==> src/rtl/fetch_pkg.sv <==
// Shared types and default widths for the instruction fetch stage.
package fetch_pkg;
    localparam int FETCH_PC_W    = 10;
    localparam int FETCH_INSTR_W = 9;

    typedef enum logic [1:0] {
        IDLE = 2'd0,
        RUN  = 2'd1,
        DONE = 2'd2
    } fetch_state_t;
endpackage

==> src/rtl/fetch_if.sv <==
// Instruction ROM bus between the fetch stage (master) and a 1-cycle synchronous ROM (slave).
interface fetch_if
    import fetch_pkg::*;
#(
    parameter int PC_W    = FETCH_PC_W,
    parameter int INSTR_W = FETCH_INSTR_W
) ();
    logic               imem_en;
    logic [PC_W-1:0]    imem_addr;
    logic [INSTR_W-1:0] imem_rdata;

    modport master (output imem_en, output imem_addr, input imem_rdata);
    modport slave  (input imem_en, input imem_addr, output imem_rdata);
endinterface

==> src/rtl/branch_target_calc.sv <==
// Branch target select. FETCH_BRANCH_REL_EN builds the pc-relative adder;
// without it every branch is absolute to branch_tgt.
module branch_target_calc #(
    parameter int PC_W = 10
) (
    input  logic            branch_rel,
    input  logic [PC_W-1:0] pc,
    input  logic [PC_W-1:0] branch_tgt,
    output logic [PC_W-1:0] target
);
`ifdef FETCH_BRANCH_REL_EN
    // A same-width add is the sign-extended offset add, wrapping modulo 2^PC_W.
    assign target = branch_rel ? pc + branch_tgt : branch_tgt;
`else
    logic unused_rel;
    assign unused_rel = ^{branch_rel, pc};
    assign target     = branch_tgt;
`endif
endmodule

==> src/rtl/fetch_unit.sv <==
// Instruction fetch stage: PC, ROM read pipeline, branch squash, halt and decode mode flop.
// Optional relative branching is enabled with FETCH_BRANCH_REL_EN.
module fetch_unit
    import fetch_pkg::*;
#(
    parameter int              PC_W       = FETCH_PC_W,
    parameter int              INSTR_W    = FETCH_INSTR_W,
    parameter logic [PC_W-1:0] START_ADDR = '0
) (
    input  logic               clk,
    input  logic               reset_n,
    input  logic               start,
    input  logic               stall,
    input  logic               branch_en,
    input  logic               branch_rel,
    input  logic [PC_W-1:0]    branch_tgt,
    input  logic               setMode,
    input  logic               halt_req,
    fetch_if.master            imem,
    output logic [INSTR_W-1:0] mach_code,
    output logic               instr_valid,
    output logic [PC_W-1:0]    pc,
    output logic               modeQ,
    output logic               done
);
    fetch_state_t       state_q, state_d;
    logic [PC_W-1:0]    fetch_pc_q, fetch_pc_d;
    logic               v1_q, v1_d;
    logic [PC_W-1:0]    pc1_q, pc1_d;
    logic [INSTR_W-1:0] mach_code_q, mach_code_d;
    logic [PC_W-1:0]    pc_q, pc_d;
    logic               instr_valid_q, instr_valid_d;
    logic               mode_q, mode_d;
    logic [PC_W-1:0]    target;
    logic               fire;

    branch_target_calc #(.PC_W(PC_W)) u_tgt (
        .branch_rel (branch_rel),
        .pc         (pc_q),
        .branch_tgt (branch_tgt),
        .target     (target)
    );

    // Only a live, unstalled instruction may act on branch/setMode/halt.
    assign fire = instr_valid_q & ~stall;

    always_comb begin
        state_d       = state_q;
        fetch_pc_d    = fetch_pc_q;
        v1_d          = v1_q;
        pc1_d         = pc1_q;
        mach_code_d   = mach_code_q;
        pc_d          = pc_q;
        instr_valid_d = instr_valid_q;
        mode_d        = mode_q;
        case (state_q)
            IDLE, DONE: begin
                if (start) begin
                    state_d       = RUN;
                    fetch_pc_d    = START_ADDR;
                    mode_d        = 1'b0;
                    v1_d          = 1'b0;
                    instr_valid_d = 1'b0;
                end
            end
            RUN: begin
                if (!stall) begin
                    v1_d          = 1'b1;
                    pc1_d         = fetch_pc_q;
                    fetch_pc_d    = fetch_pc_q + PC_W'(1);
                    mach_code_d   = imem.imem_rdata;
                    pc_d          = pc1_q;
                    instr_valid_d = v1_q;
                    if (fire && setMode) mode_d = ~mode_q;
                    // Halt wins over branch; the halting instruction stays on pc/mach_code.
                    if (fire && halt_req) begin
                        state_d       = DONE;
                        v1_d          = 1'b0;
                        instr_valid_d = 1'b0;
                        mach_code_d   = mach_code_q;
                        pc_d          = pc_q;
                    end else if (fire && branch_en) begin
                        fetch_pc_d    = target;
                        v1_d          = 1'b0;
                        instr_valid_d = 1'b0;
                    end
                end
            end
            default: state_d = IDLE;
        endcase
    end

    always_ff @(posedge clk) begin
        if (!reset_n) begin
            state_q       <= IDLE;
            fetch_pc_q    <= START_ADDR;
            v1_q          <= 1'b0;
            pc1_q         <= '0;
            mach_code_q   <= '0;
            pc_q          <= '0;
            instr_valid_q <= 1'b0;
            mode_q        <= 1'b0;
        end else begin
            state_q       <= state_d;
            fetch_pc_q    <= fetch_pc_d;
            v1_q          <= v1_d;
            pc1_q         <= pc1_d;
            mach_code_q   <= mach_code_d;
            pc_q          <= pc_d;
            instr_valid_q <= instr_valid_d;
            mode_q        <= mode_d;
        end
    end

    assign imem.imem_en   = (state_q == RUN) & ~stall;
    assign imem.imem_addr = fetch_pc_q;
    assign mach_code      = mach_code_q;
    assign instr_valid    = instr_valid_q;
    assign pc             = pc_q;
    assign modeQ          = mode_q;
    assign done           = (state_q == DONE);
endmodule
==> src/flat_wrapper.sv <==
// flat-port wrapper written by rule: the top's interface ports become plain ports
module fetch_unit_flat import fetch_pkg::*;
#(
    parameter int              PC_W       = FETCH_PC_W,
    parameter int              INSTR_W    = FETCH_INSTR_W,
    parameter logic [PC_W-1:0] START_ADDR = '0
)
  (clk, reset_n, start, stall, branch_en, branch_rel, branch_tgt, setMode, halt_req, mach_code, instr_valid, pc, modeQ, done, imem_imem_en, imem_imem_addr, imem_imem_rdata);
  fetch_if #(.PC_W(PC_W), .INSTR_W(INSTR_W)) imem_i ();
  input  logic clk;
  input  logic reset_n;
  input  logic start;
  input  logic stall;
  input  logic branch_en;
  input  logic branch_rel;
  input  logic [PC_W-1:0] branch_tgt;
  input  logic setMode;
  input  logic halt_req;
  output logic [INSTR_W-1:0] mach_code;
  output logic instr_valid;
  output logic [PC_W-1:0] pc;
  output logic modeQ;
  output logic done;
  output wire logic [$bits(imem_i.imem_en)-1:0] imem_imem_en;
  output wire logic [$bits(imem_i.imem_addr)-1:0] imem_imem_addr;
  input wire logic [$bits(imem_i.imem_rdata)-1:0] imem_imem_rdata;
  assign imem_imem_en = imem_i.imem_en;
  assign imem_imem_addr = imem_i.imem_addr;
  assign imem_i.imem_rdata = imem_imem_rdata;
  fetch_unit #(.PC_W(PC_W), .INSTR_W(INSTR_W), .START_ADDR(START_ADDR)) u_core (.clk(clk), .reset_n(reset_n), .start(start), .stall(stall), .branch_en(branch_en), .branch_rel(branch_rel), .branch_tgt(branch_tgt), .setMode(setMode), .halt_req(halt_req), .imem(imem_i), .mach_code(mach_code), .instr_valid(instr_valid), .pc(pc), .modeQ(modeQ), .done(done));
endmodule
==> config.mk <==
export PLATFORM = asap7
export DESIGN_NAME = fetch_unit_flat
export DESIGN_NICKNAME = d
export VERILOG_FILES = /design/src/rtl/fetch_pkg.sv /design/src/rtl/fetch_if.sv /design/src/rtl/branch_target_calc.sv /design/src/rtl/fetch_unit.sv /design/src/flat_wrapper.sv
export SDC_FILE = /design/constraint.sdc
export NUM_CORES = 1
export LEC_CHECK = 0
export ABC_AREA = 1
export BUFFER_PORTS_ARGS = -buffer_cell BUFx4_ASAP7_75t_R
export CAP_MARGIN = 20
export CORE_ASPECT_RATIO = 0.6
export CORE_MARGIN = 0.75
export CORE_UTILIZATION = 45
export CORNER = BC
export CTS_BUF_LIST = BUFx4_ASAP7_75t_R
export DETAILED_ROUTE_END_ITERATION = 6
export PLACE_DENSITY = 0.7
export SLEW_MARGIN = 30
export SYNTH_ARGS = -nofsm -noshare
export SYNTH_HDL_FRONTEND = slang
export SYNTH_HIERARCHICAL = 1
export SYNTH_MINIMUM_KEEP_SIZE = 0
export SYNTH_SLANG_ARGS = --single-unit
==> constraint.sdc <==
# times in ps, capacitances in fF
create_clock -name clk -period 300 [get_ports clk]
set_input_delay 15 -clock clk [delete_from_list [all_inputs] [get_ports clk]]
set_output_delay 15 -clock clk [all_outputs]
set_load 2 [all_outputs]
==> out/qor.yml, run 1 <==
timing.final.hold_violations: 0
drc: 0
peakVddDrop_mv: 4.297
grt_first_pass_wirelength_um: 969
dr_wl_m4_um: 44
fp.dieH_um: 8.150
wl_per_cell_um: 1.558
grt.overflow.total: 0
ys_warn_count: 34
synth_nets: 299
crit_end: "u_core/mach_code[0]"
rsz0062_at_grt: "false"
p_clk_share_pct: 26.1
syn_area_per_cell_sq_um: 0.1219
numCtsBuffers: 5
powerDensity_nw_per_um2: 11210
grt_max_degree: 35
p_seq_share_pct: 54.2
drive_gt1_share_pct: 42.46
n_fill_cell: 366
p_comb_share_pct: 19.7
timing.rr.start: "u_core/state_q[0]"
htreeDepth: 2
max-slew-margin-rel_pct: 68.46
hpwl_um: 427
p_switching_mw: 0.1201
rr_worst_depth: 7
grt_usage_pct: 7.216
cts.sinks: 44
max_stage_delay_ps: 47
crit_cells: 7
p_sw_share_pct: 26.81
cp-startpoint: "u_core/state_q[0]"
finalCriticalPeriod_ps: 205.7
wl_m3_um: 232
setup_viol: 0
port_buffers: 58
drv_cap: 0
internal-power_mw: 0.3279
r2r_end: "u_core/mach_code[0]"
die_x_um: 12.58
endpoint_kind: "register"
cpLargestDelayFamily: "simple AND/OR/NAND/NOR gates"
first_pass_iters: 3
cts_tree: "done"
grt_pass1_vias: 2164
finClkSkew_ps: 2.390
hp-class: "input pin to register"
finalPower_mw: 0.4481
arrival_ps: 248
leakage_nw: 26.04
initial_core_util_pct: 46.24
gp_congestion: 0.5249
cp_common_cell: "NAND2x2"
first_iter_violations: 52
dr_total_vias: 2244
antenna_cells: 0
cp_cell_sequence: "INVx2 > NAND2x2 > NOR2x2 > NAND2x2 > BUFx6f > NAND2x1 > OA211x2"
die_area_sq_um: 102.6
synth-seq-area-share_pct: 38.68
period_share_pct: 68.58
cp_slowest_cell: "DFFHQNx1"
viasPerCell: 6.016
cts_root_buf: "BUFx4"
placementRows: 24
routed_wl_um: 581
coreArea_sq_um: 71.73
synth_cells: 272
max_freq_mhz: 4861
cp_num_buf_inv: 2
postRouteAntennaNets: 0
startpoint_type: "register"
final_common_cell: "BUFx4"
fin_cells: 373
cp.required_ps: 342
num_io_pins: 60
fin_nets: 352
cts_resized: 0
clk_latency_ps: 43
path_class: "register to register"
place_inst: 357
rrSetupSlack_ps: 94
wl_m2_um: 288
area_growth_pct: 20.49
cp_max_fo: 22
yosysUniqueCellTypes: 24
hold_start: "branch_tgt[9]"
mostFrequentLayoutCells: "BUFx4 (63), INVx1 (46), NAND2x1 (46)"
syn_area_sq_um: 33.17
ys_ff_latch: 44
clockBufferDepth: 2
clkTransAtPathRegs_ps: 20
worst_slew_pin_slew_ps: 100.9
setup_tns_ps: 0
status: "complete, no violations"
slew_violations: 0
Yosys cell counts, drive strengths merged:
library cell   n  area, sq um
OR2            1      0.08748
OA211         19        2.216
NAND3          1       0.1604
NOR2          13        1.312
AOI21         13        1.516
OA21          26        2.654
DFFHQN        44        12.83
AO21          11       0.9623
INV           49        2.202
OAI21         10        1.166
AND2           5       0.4374
AND3           2       0.1750
AO32           1       0.1166
XOR2           2       0.3208
NAND2         49        4.461
BUF           23        2.070
NOR3           3       0.4811
layout make-up:
type / count / area [sq um] / share of cell area (%)
Multi-Input combinational cell: 156 / 16.07 / 40.20
Sequential cell: 44 / 12.83 / 32.11
Timing Repair Buffer: 69 / 6.809 / 17.04
Inverter: 49 / 2.202 / 5.509
Tap cell: 48 / 1.400 / 3.502
Clock buffer: 5 / 0.5103 / 1.277
Clock inverter: 2 / 0.1458 / 0.3648
worst min-delay path by stage:
stage | end | depth (start not counted)
finish | u_core/imem.imem_addr[9] | 4
global route | u_core/imem.imem_addr[9] | 4
CTS | u_core/imem.imem_addr[2] | 4
detailed placement | u_core/mach_code[8] | 2
global placement | u_core/mach_code[7] | 2
floorplan | u_core/pc1_q[0] | 2
state kept, by name (all words and copies together) (netlist names):
name	cells
u_core/imem.imem_addr	10
u_core/pc1_q	10
u_core/pc	10
u_core/mach_code	9
u_core/state_q	2
u_core/instr_valid	1
u_core/modeQ	1
u_core/v1_q	1
per-layer routing:
layer	vias to the layer above	GRT usage (%)	part of all wire (%)
M4	32	3.081	7.6
M2	1152	18.67	50
M1	955	-	-
M6	0	0	0
M5	0	1.771	2.8
M7	-	0	0
M3	105	11.76	40
metrics by stage:
step / setup slack (ps) / hold slack [ps] / utilization [%] / instance area, sq um
2_1_floorplan: 135.5 / 25.60 / - / 33.17
6_report: 94.26 / 2.290 / 55.71 / 39.96
5_1_grt: 83.82 / 1.558 / 55.71 / 39.96
3_3_place_gp: 88.71 / 42.88 / 53.88 / 38.65
4_1_cts: 94.15 / 2.116 / 55.71 / 39.96
3_5_place_dp: 89.86 / 43.02 / 53.88 / 38.65
worst min-delay path, stage by stage:
cell	delay (ps)
BUFx4	15
OA21x2	16
OAI21x1	5
AOI21x1	6
cells by family (layout without fill, tap and decap cells):
kind of cell / after synthesis / count (layout) / synth area share [%]
AO/OA/AOI/OAI: 80 / 80 / 26.02
AND/OR/NAND/NOR: 74 / 74 / 21.45
buffers and inverters: 72 / 125 / 12.88
flip-flops: 44 / 44 / 38.68
XOR/XNOR: 2 / 2 / 0.9670
what timing repair did:
item                      4_1_cts  5_1_grt
setup buffers                   0        0
hold buffers                    9        0
hold endpoints to repair        9        0
power by group through the flow:
| stage | Sequential [mW] | Clock [mW] | Combinational, mW |
|---|---|---|---|
| after floorplan | 0.251 | 0 | 0.0628 |
| after global placement | 0.251 | 0 | 0.0858 |
| after detailed placement | 0.251 | 0 | 0.0859 |
| after CTS | 0.243 | 0.119 | 0.0888 |
| after global routing | 0.243 | 0.124 | 0.0928 |
| final | 0.243 | 0.117 | 0.0883 |
Power figures use the tool's default switching activity.
==> run 2, diff against run 1 <==
==> constraint.sdc (replaced) <==
# times in ps, capacitances in fF
create_clock -name clk -period 210 [get_ports clk]
set_input_delay 10.5 -clock clk [delete_from_list [all_inputs] [get_ports clk]]
set_output_delay 10.5 -clock clk [all_outputs]
set_load 2 [all_outputs]
==> run 2 against run 1 <==
Against the previous run:
- total power grew 48%
- hold slack lost 1.2 ps
- sequential power up 42%
- critical path depth shrank 2
- first-iteration DRC count is 17% lower
- critical path type is now register to output pin
- largest cell class unchanged
==> out/qor.yml, run 2 (synthesis gave the netlist of run 1 again) <==
grt_use_m3_pct: 11.98  # was 11.76%
coreArea_sq_um: 71.73  # unchanged
wl_per_cell_um: 1.528  # was 1.558 um
cp_num_buf_inv: 3  # was 2
p_comb_share_pct: 19.8  # was 19.7%
cts_resized: 0  # unchanged
fin_hold_ws_ps: 1.043  # was 2.290 ps
port_buffers: 58  # unchanged
initial_core_util_pct: 46.24  # unchanged
cp-startpoint: "u_core/state_q[0]"  # unchanged
die_area_sq_um: 102.6  # unchanged
grt_usage_pct: 7.389  # was 7.216%
powerDensity_nw_per_um2: 16220  # was 11210 nW/um^2
max_stage_delay_ps: 48  # was 47 ps
die_x_um: 12.58  # unchanged
first_pass_iters: 2  # was 3
mostFrequentLayoutCells: "BUFx4 (63), INVx1 (46), NAND2x1 (46)"  # unchanged
placementRows: 24  # unchanged
cp.required_ps: 200  # was 342 ps
setup_viol: 0  # unchanged
p_clk_share_pct: 28.1  # was 26.1%
hp-class: "input pin to register"  # unchanged
worstHoldEndpoint: "u_core/imem.imem_addr[7]"  # was u_core/imem.imem_addr[9]
area_growth_pct: 23.61  # was 20.49%
cts_tree: "done"  # unchanged
status: "complete, no violations"  # unchanged
setup_tns_ps: 0  # unchanged
cts_root_buf: "BUFx4"  # unchanged
viasPerCell: 6.070  # was 6.016
first_iter_violations: 43  # was 52
timing.rr.start: "u_core/state_q[0]"  # unchanged
slew_violations: 0  # unchanged
period_share_pct: 91.30
postRouteAntennaNets: 0  # unchanged
drive_gt1_share_pct: 44.67  # was 42.46%
grt_max_degree: 39  # was 35
endpoint_kind: "output pin"  # was register
gp_congestion: 0.5248  # was 0.5249
r2r_end: "u_core/imem.imem_addr[0]"  # was u_core/mach_code[0]
cp_max_fo: 12  # was 22
drc: 0  # unchanged
clockBufferDepth: 2  # unchanged
worst_slew_pin_slew_ps: 74.66  # was 100.9 ps
leakage_nw: 26.70  # was 26.04 nW
p_switching_mw: 0.1873  # was 0.1201 mW
internal-power_mw: 0.4775  # was 0.3279 mW
whs_path_depth: 4  # unchanged
fp.dieH_um: 8.150  # unchanged
finalCriticalPeriod_ps: 191.7
drv_cap: 0  # unchanged
grtUsagem2_pct: 19.51  # was 18.67%
max-slew-margin-rel_pct: 76.67  # was 68.46%
grt.overflow.total: 0  # unchanged
timing.final.hold_violations: 0  # unchanged
grt_first_pass_wirelength_um: 994  # was 969 um
arrival_ps: 181  # was 248 ps
dr_total_vias: 2343  # was 2244
rsz0062_at_grt: "false"  # unchanged
regArea_sq_um: 12.83  # unchanged
antenna_cells: 0  # unchanged
rr_worst_depth: 7  # unchanged
hold_start: "branch_tgt[7]"  # was branch_tgt[9]
grt_pass1_vias: 2190  # was 2164
top_usage_layer: "M2"  # unchanged
cpLargestDelayFamily: "buffers and inverters"  # was simple AND/OR/NAND/NOR gates
path_class: "register to output pin"  # was register to register
numCtsBuffers: 5  # unchanged
startpoint_type: "register"  # unchanged
htreeDepth: 2  # unchanged
clkTransAtPathRegs_ps: 22  # was 20 ps
max_freq_mhz: 5215
multiInputGateArea_sq_um: 16.07  # unchanged
rrSetupSlack_ps: 28  # was 94 ps
fin_nets: 364  # was 352
use_m4_pct: 2.853  # was 3.081%
clk_latency_ps: 43  # about the same
final_common_cell: "BUFx4"  # unchanged
p_seq_share_pct: 52.1  # was 54.2%
n_fill_cell: 364  # was 366
cts.sinks: 44  # unchanged
p_sw_share_pct: 28.18  # was 26.81%
hpwl_um: 423.5  # was 427 um
cp_slowest_cell: "DFFHQNx1"  # unchanged
num_io_pins: 60  # unchanged
routed_wl_um: 590  # was 581 um
peakVddDrop_mv: 8.307  # was 4.297 mV
cp_cell_sequence: "INVx2 > NAND2x2 > NOR2x2 > BUFx3 > BUFx4"  # was INVx2 > NAND2x2 > NOR2x2 > NAND2x2 > BUFx6f > NAND2x1 > OA211x2
finClkSkew_ps: 2.866  # was 2.390 ps
## run 2: cell types whose count changed in the layout (fill, tap and decap cells not counted), sizes merged
cell  delta
BUF     +12
INV      +1
## run 2: metrics by stage
step / utilization, % / cells / cell area (sq um) / setup WS, ps / power [mW]
after floorplan: - / 272 / 33.17 / 45.47 / 0.4480
after global placement: 54.13 / 359 / 38.83 / 30.68 / 0.4823
after detailed placement: 54.13 / 359 / 38.83 / 28.15 / 0.4829
after CTS: 57.15 / 386 / 41.00 / 18.03 / 0.6680
after global routing: 57.15 / 386 / 41.00 / 10.50 / 0.6846
final: 57.15 / 386 / 41.00 / 18.26 / 0.6648
## run 2: what timing repair did
action                                  in CTS  in global routing
hold buffers                                19                  0
endpoints found under the hold margin       19                  0
setup buffers                                0                  0
endpoints found under the setup margin       0                  0
## run 2: per-layer routing
layer,vias to the layer above,routed length [um]
M1,980,-
M7,-,0
M5,0,15
M3,116,243
M6,0,0
M4,30,46
M2,1217,284
## run 2: how the worst max path moves through the flow
stage	end	slack [ps]	cells past startpoint
global route	imem_imem_en	11	5
floorplan	u_core/mach_code[4]	45	7
finish	imem_imem_en	18	5
detailed placement	u_core/imem.imem_addr[0]	28	7
CTS	imem_imem_en	18	5
global placement	u_core/imem.imem_addr[0]	31	7
## run 2: layout make-up
cell class | count | area share [%]
multi-input cells | 156 | 39.19
flip-flops and latches | 44 | 31.29
repair buffers | 81 | 18.81
inverters | 49 | 5.370
well taps | 48 | 3.414
clock buffers | 5 | 1.245
clock inverters | 3 | 0.6757
## run 2: worst min-delay path: cells and delay by family
family | cells | cell delay (ps)
and+or+nand+nor | 1 | 9
buffers and inverters | 1 | 15
AOI/OAI and AO/OA | 2 | 23
## run 2: power by group through the flow
stage | Clock, mW | Combinational (mW) | Sequential, mW
finish | 0.187 | 0.132 | 0.346
CTS | 0.189 | 0.132 | 0.347
global route | 0.199 | 0.138 | 0.347
detailed placement | 0 | 0.124 | 0.359
global placement | 0 | 0.123 | 0.359
floorplan | 0 | 0.0897 | 0.358
==> run 3, diff against run 2 <==
--- a/config.mk
+++ b/config.mk
@@ -12,8 +12,9 @@
 export CORE_MARGIN = 0.75
 export CORE_UTILIZATION = 45
 export CORNER = BC
-export CTS_BUF_LIST = BUFx4_ASAP7_75t_R
+export CTS_BUF_LIST = BUFx4_ASAP7_75t_R BUFx8_ASAP7_75t_R
 export DETAILED_ROUTE_END_ITERATION = 6
+export HOLD_SLACK_MARGIN = 8.0
 export PLACE_DENSITY = 0.7
 export SLEW_MARGIN = 30
 export SYNTH_ARGS = -nofsm -noshare
==> run 3 against run 2 <==
Against the previous run:
- clock power barely moved
- sequential share of layout area fell by 0.92 points
- critical path depth did not move
- clock-buffer cell count did not move
- cell count rose by 4.4%
- die area did not move
- flip-flop and latch count did not move
- global-route usage rose by 0.18 points
- core utilization rose by 1.7 points
- fmax rose by 0.21%
- clock skew barely moved
- critical path type unchanged
- largest power group unchanged
- highest routed layer unchanged
==> out/qor.yml, run 3 (synthesis gave the netlist of run 1 again) <==
status: "complete, no violations"  # unchanged
hpwl_um: 423.5  # unchanged
grt_first_pass_wirelength_um: 1018  # was 994 um
grt_max_degree: 39  # unchanged
rrSetupSlack_ps: 28  # about the same
gp_congestion: 0.5248  # unchanged
startpoint_type: "register"  # unchanged
postRouteAntennaNets: 0  # unchanged
wl_per_cell_um: 1.496  # was 1.528 um
timing.final.hold_violations: 0  # unchanged
rsz0062_at_grt: "false"  # unchanged
place_inst: 359  # unchanged
drive_gt1_share_pct: 47.32  # was 44.67%
final_common_cell: "BUFx4"  # unchanged
max_freq_mhz: 5226  # was 5215 MHz
dpl_cell_area_sq_um: 38.83  # unchanged
grt_usage_pct: 7.568  # was 7.389%
layout_setup_ws_ps: 18.66  # was 18.26 ps
cts_tree: "done"  # unchanged
cts_resized: 0  # unchanged
period_share_pct: 91.11  # was 91.30%
area_growth_pct: 27.34  # was 23.61%
die_x_um: 12.58  # unchanged
path_class: "register to output pin"  # unchanged
fin_nets: 381  # was 364
antenna_cells: 0  # unchanged
leakage_nw: 27.49  # was 26.70 nW
coreArea_sq_um: 71.73  # unchanged
finClkSkew_ps: 2.862  # was 2.866 ps
peakVddDrop_mv: 8.376  # was 8.307 mV
die_area_sq_um: 102.6  # unchanged
clockBufferDepth: 2  # unchanged
grt.overflow.total: 0  # unchanged
max-slew-margin-rel_pct: 76.71  # was 76.67%
slew_violations: 0  # unchanged
multiInputGateArea_sq_um: 16.07  # unchanged
htreeDepth: 2  # unchanged
fin_cells: 403  # was 386
wl_m2_um: 290  # was 284 um
numCtsBuffers: 5  # unchanged
cp.required_ps: 200  # about the same
worst_slew_pin_slew_ps: 74.52  # was 74.66 ps
setup_viol: 0  # unchanged
regArea_sq_um: 12.83  # unchanged
endpoint_kind: "output pin"  # unchanged
first_pass_iters: 2  # unchanged
num_io_pins: 60  # unchanged
placementRows: 24  # unchanged
clk_latency_ps: 43  # about the same
arrival_ps: 181  # about the same
port_buffers: 58  # unchanged
finalPower_mw: 0.6707  # was 0.6648 mW
fp.dieH_um: 8.150  # unchanged
clkTransAtPathRegs_ps: 21  # was 22 ps
powerDensity_nw_per_um2: 15880  # was 16220 nW/um^2
cts_root_buf: "BUFx4"  # unchanged
first_iter_violations: 51  # was 43
finalCriticalPeriod_ps: 191.3  # was 191.7 ps
grt_pass1_vias: 2244  # was 2190
dr_total_vias: 2419  # was 2343
final_area_sq_um: 42.24  # was 41.00 sq um
dp_slack_ps: 28.15  # unchanged
drc: 0  # unchanged
cp_max_fo: 12  # unchanged
drv_cap: 0  # unchanged
initial_core_util_pct: 46.24  # unchanged
routed_wl_um: 603  # was 590 um
n_fill_cell: 371  # was 364
hp-class: "input pin to register"  # unchanged
cts.sinks: 44  # unchanged
dr_wl_m4_um: 42  # was 46 um
setup_tns_ps: 0  # unchanged
mostFrequentLayoutCells: "BUFx4 (63), INVx1 (46), NAND2x1 (46)"  # unchanged
wl_m3_um: 253  # was 243 um
viasPerCell: 6.002  # was 6.070
[run 3: changes by cell type in the layout (fill, tap and decap cells not counted)]
cell / delta
BUFx2: +17
[run 3: what timing repair did]
item | 4_1_cts | 5_1_grt
setup buffers | 0 | 0
hold buffers | 36 | 0
hold endpoints to repair | 24 | 0
endpoints found under the setup margin | 0 | 0
[run 3: metal layers]
metal,vias up,global-route usage [%],part of all wire (%)
M4,30,2.777,7.0
M5,0,1.771,2.7
M7,-,0,0
M6,0,0,0
M2,1267,20.01,48
M3,108,12.37,42
M1,1014,-,-
[run 3: layout make-up]
cell class	instances	share of cell area [%]
multi-input cells	156	38.04
flip-flops and latches	44	30.38
repair buffers	98	21.19
inverters	49	5.212
well taps	48	3.314
clock buffers	5	1.208
clock inverters	3	0.6559
[run 3: path summary, 6_finish.rpt]
check	startpoint	endpoint	cells past startpoint
max	u_core/state_q[0]	imem_imem_en	5
min	branch_tgt[8]	u_core/imem.imem_addr[8]	5
max reg2reg	u_core/state_q[0]	u_core/imem.imem_addr[0]	7
min reg2reg	u_core/modeQ	u_core/modeQ	2
[run 3: power by group]
part | total (mW) | switching (mW) | internal [mW] | leakage (nW)
Combinational | 0.138 | 0.0600 | 0.0777 | 19.7
Clock | 0.187 | 0.118 | 0.0681 | 0.593
Sequential | 0.346 | 0.0102 | 0.336 | 7.20
Total | 0.671 | 0.189 | 0.482 | 27.5
[run 3: worst max-delay path, stage by stage, from the launching register on]
cell and delay, ps:
DFFHQNx1 48, INVx2 12, NAND2x2 13, NOR2x2 15, BUFx3 23, BUFx4 24
[run 3: per-stage QoR]
stage                     hold WS (ps)  utilization (%)
after CTS                        8.352            58.88
after detailed placement         38.52            54.13
after global placement           38.43            54.13
after global routing             8.551            58.88
after floorplan                  21.10                -
final                            9.176            58.88
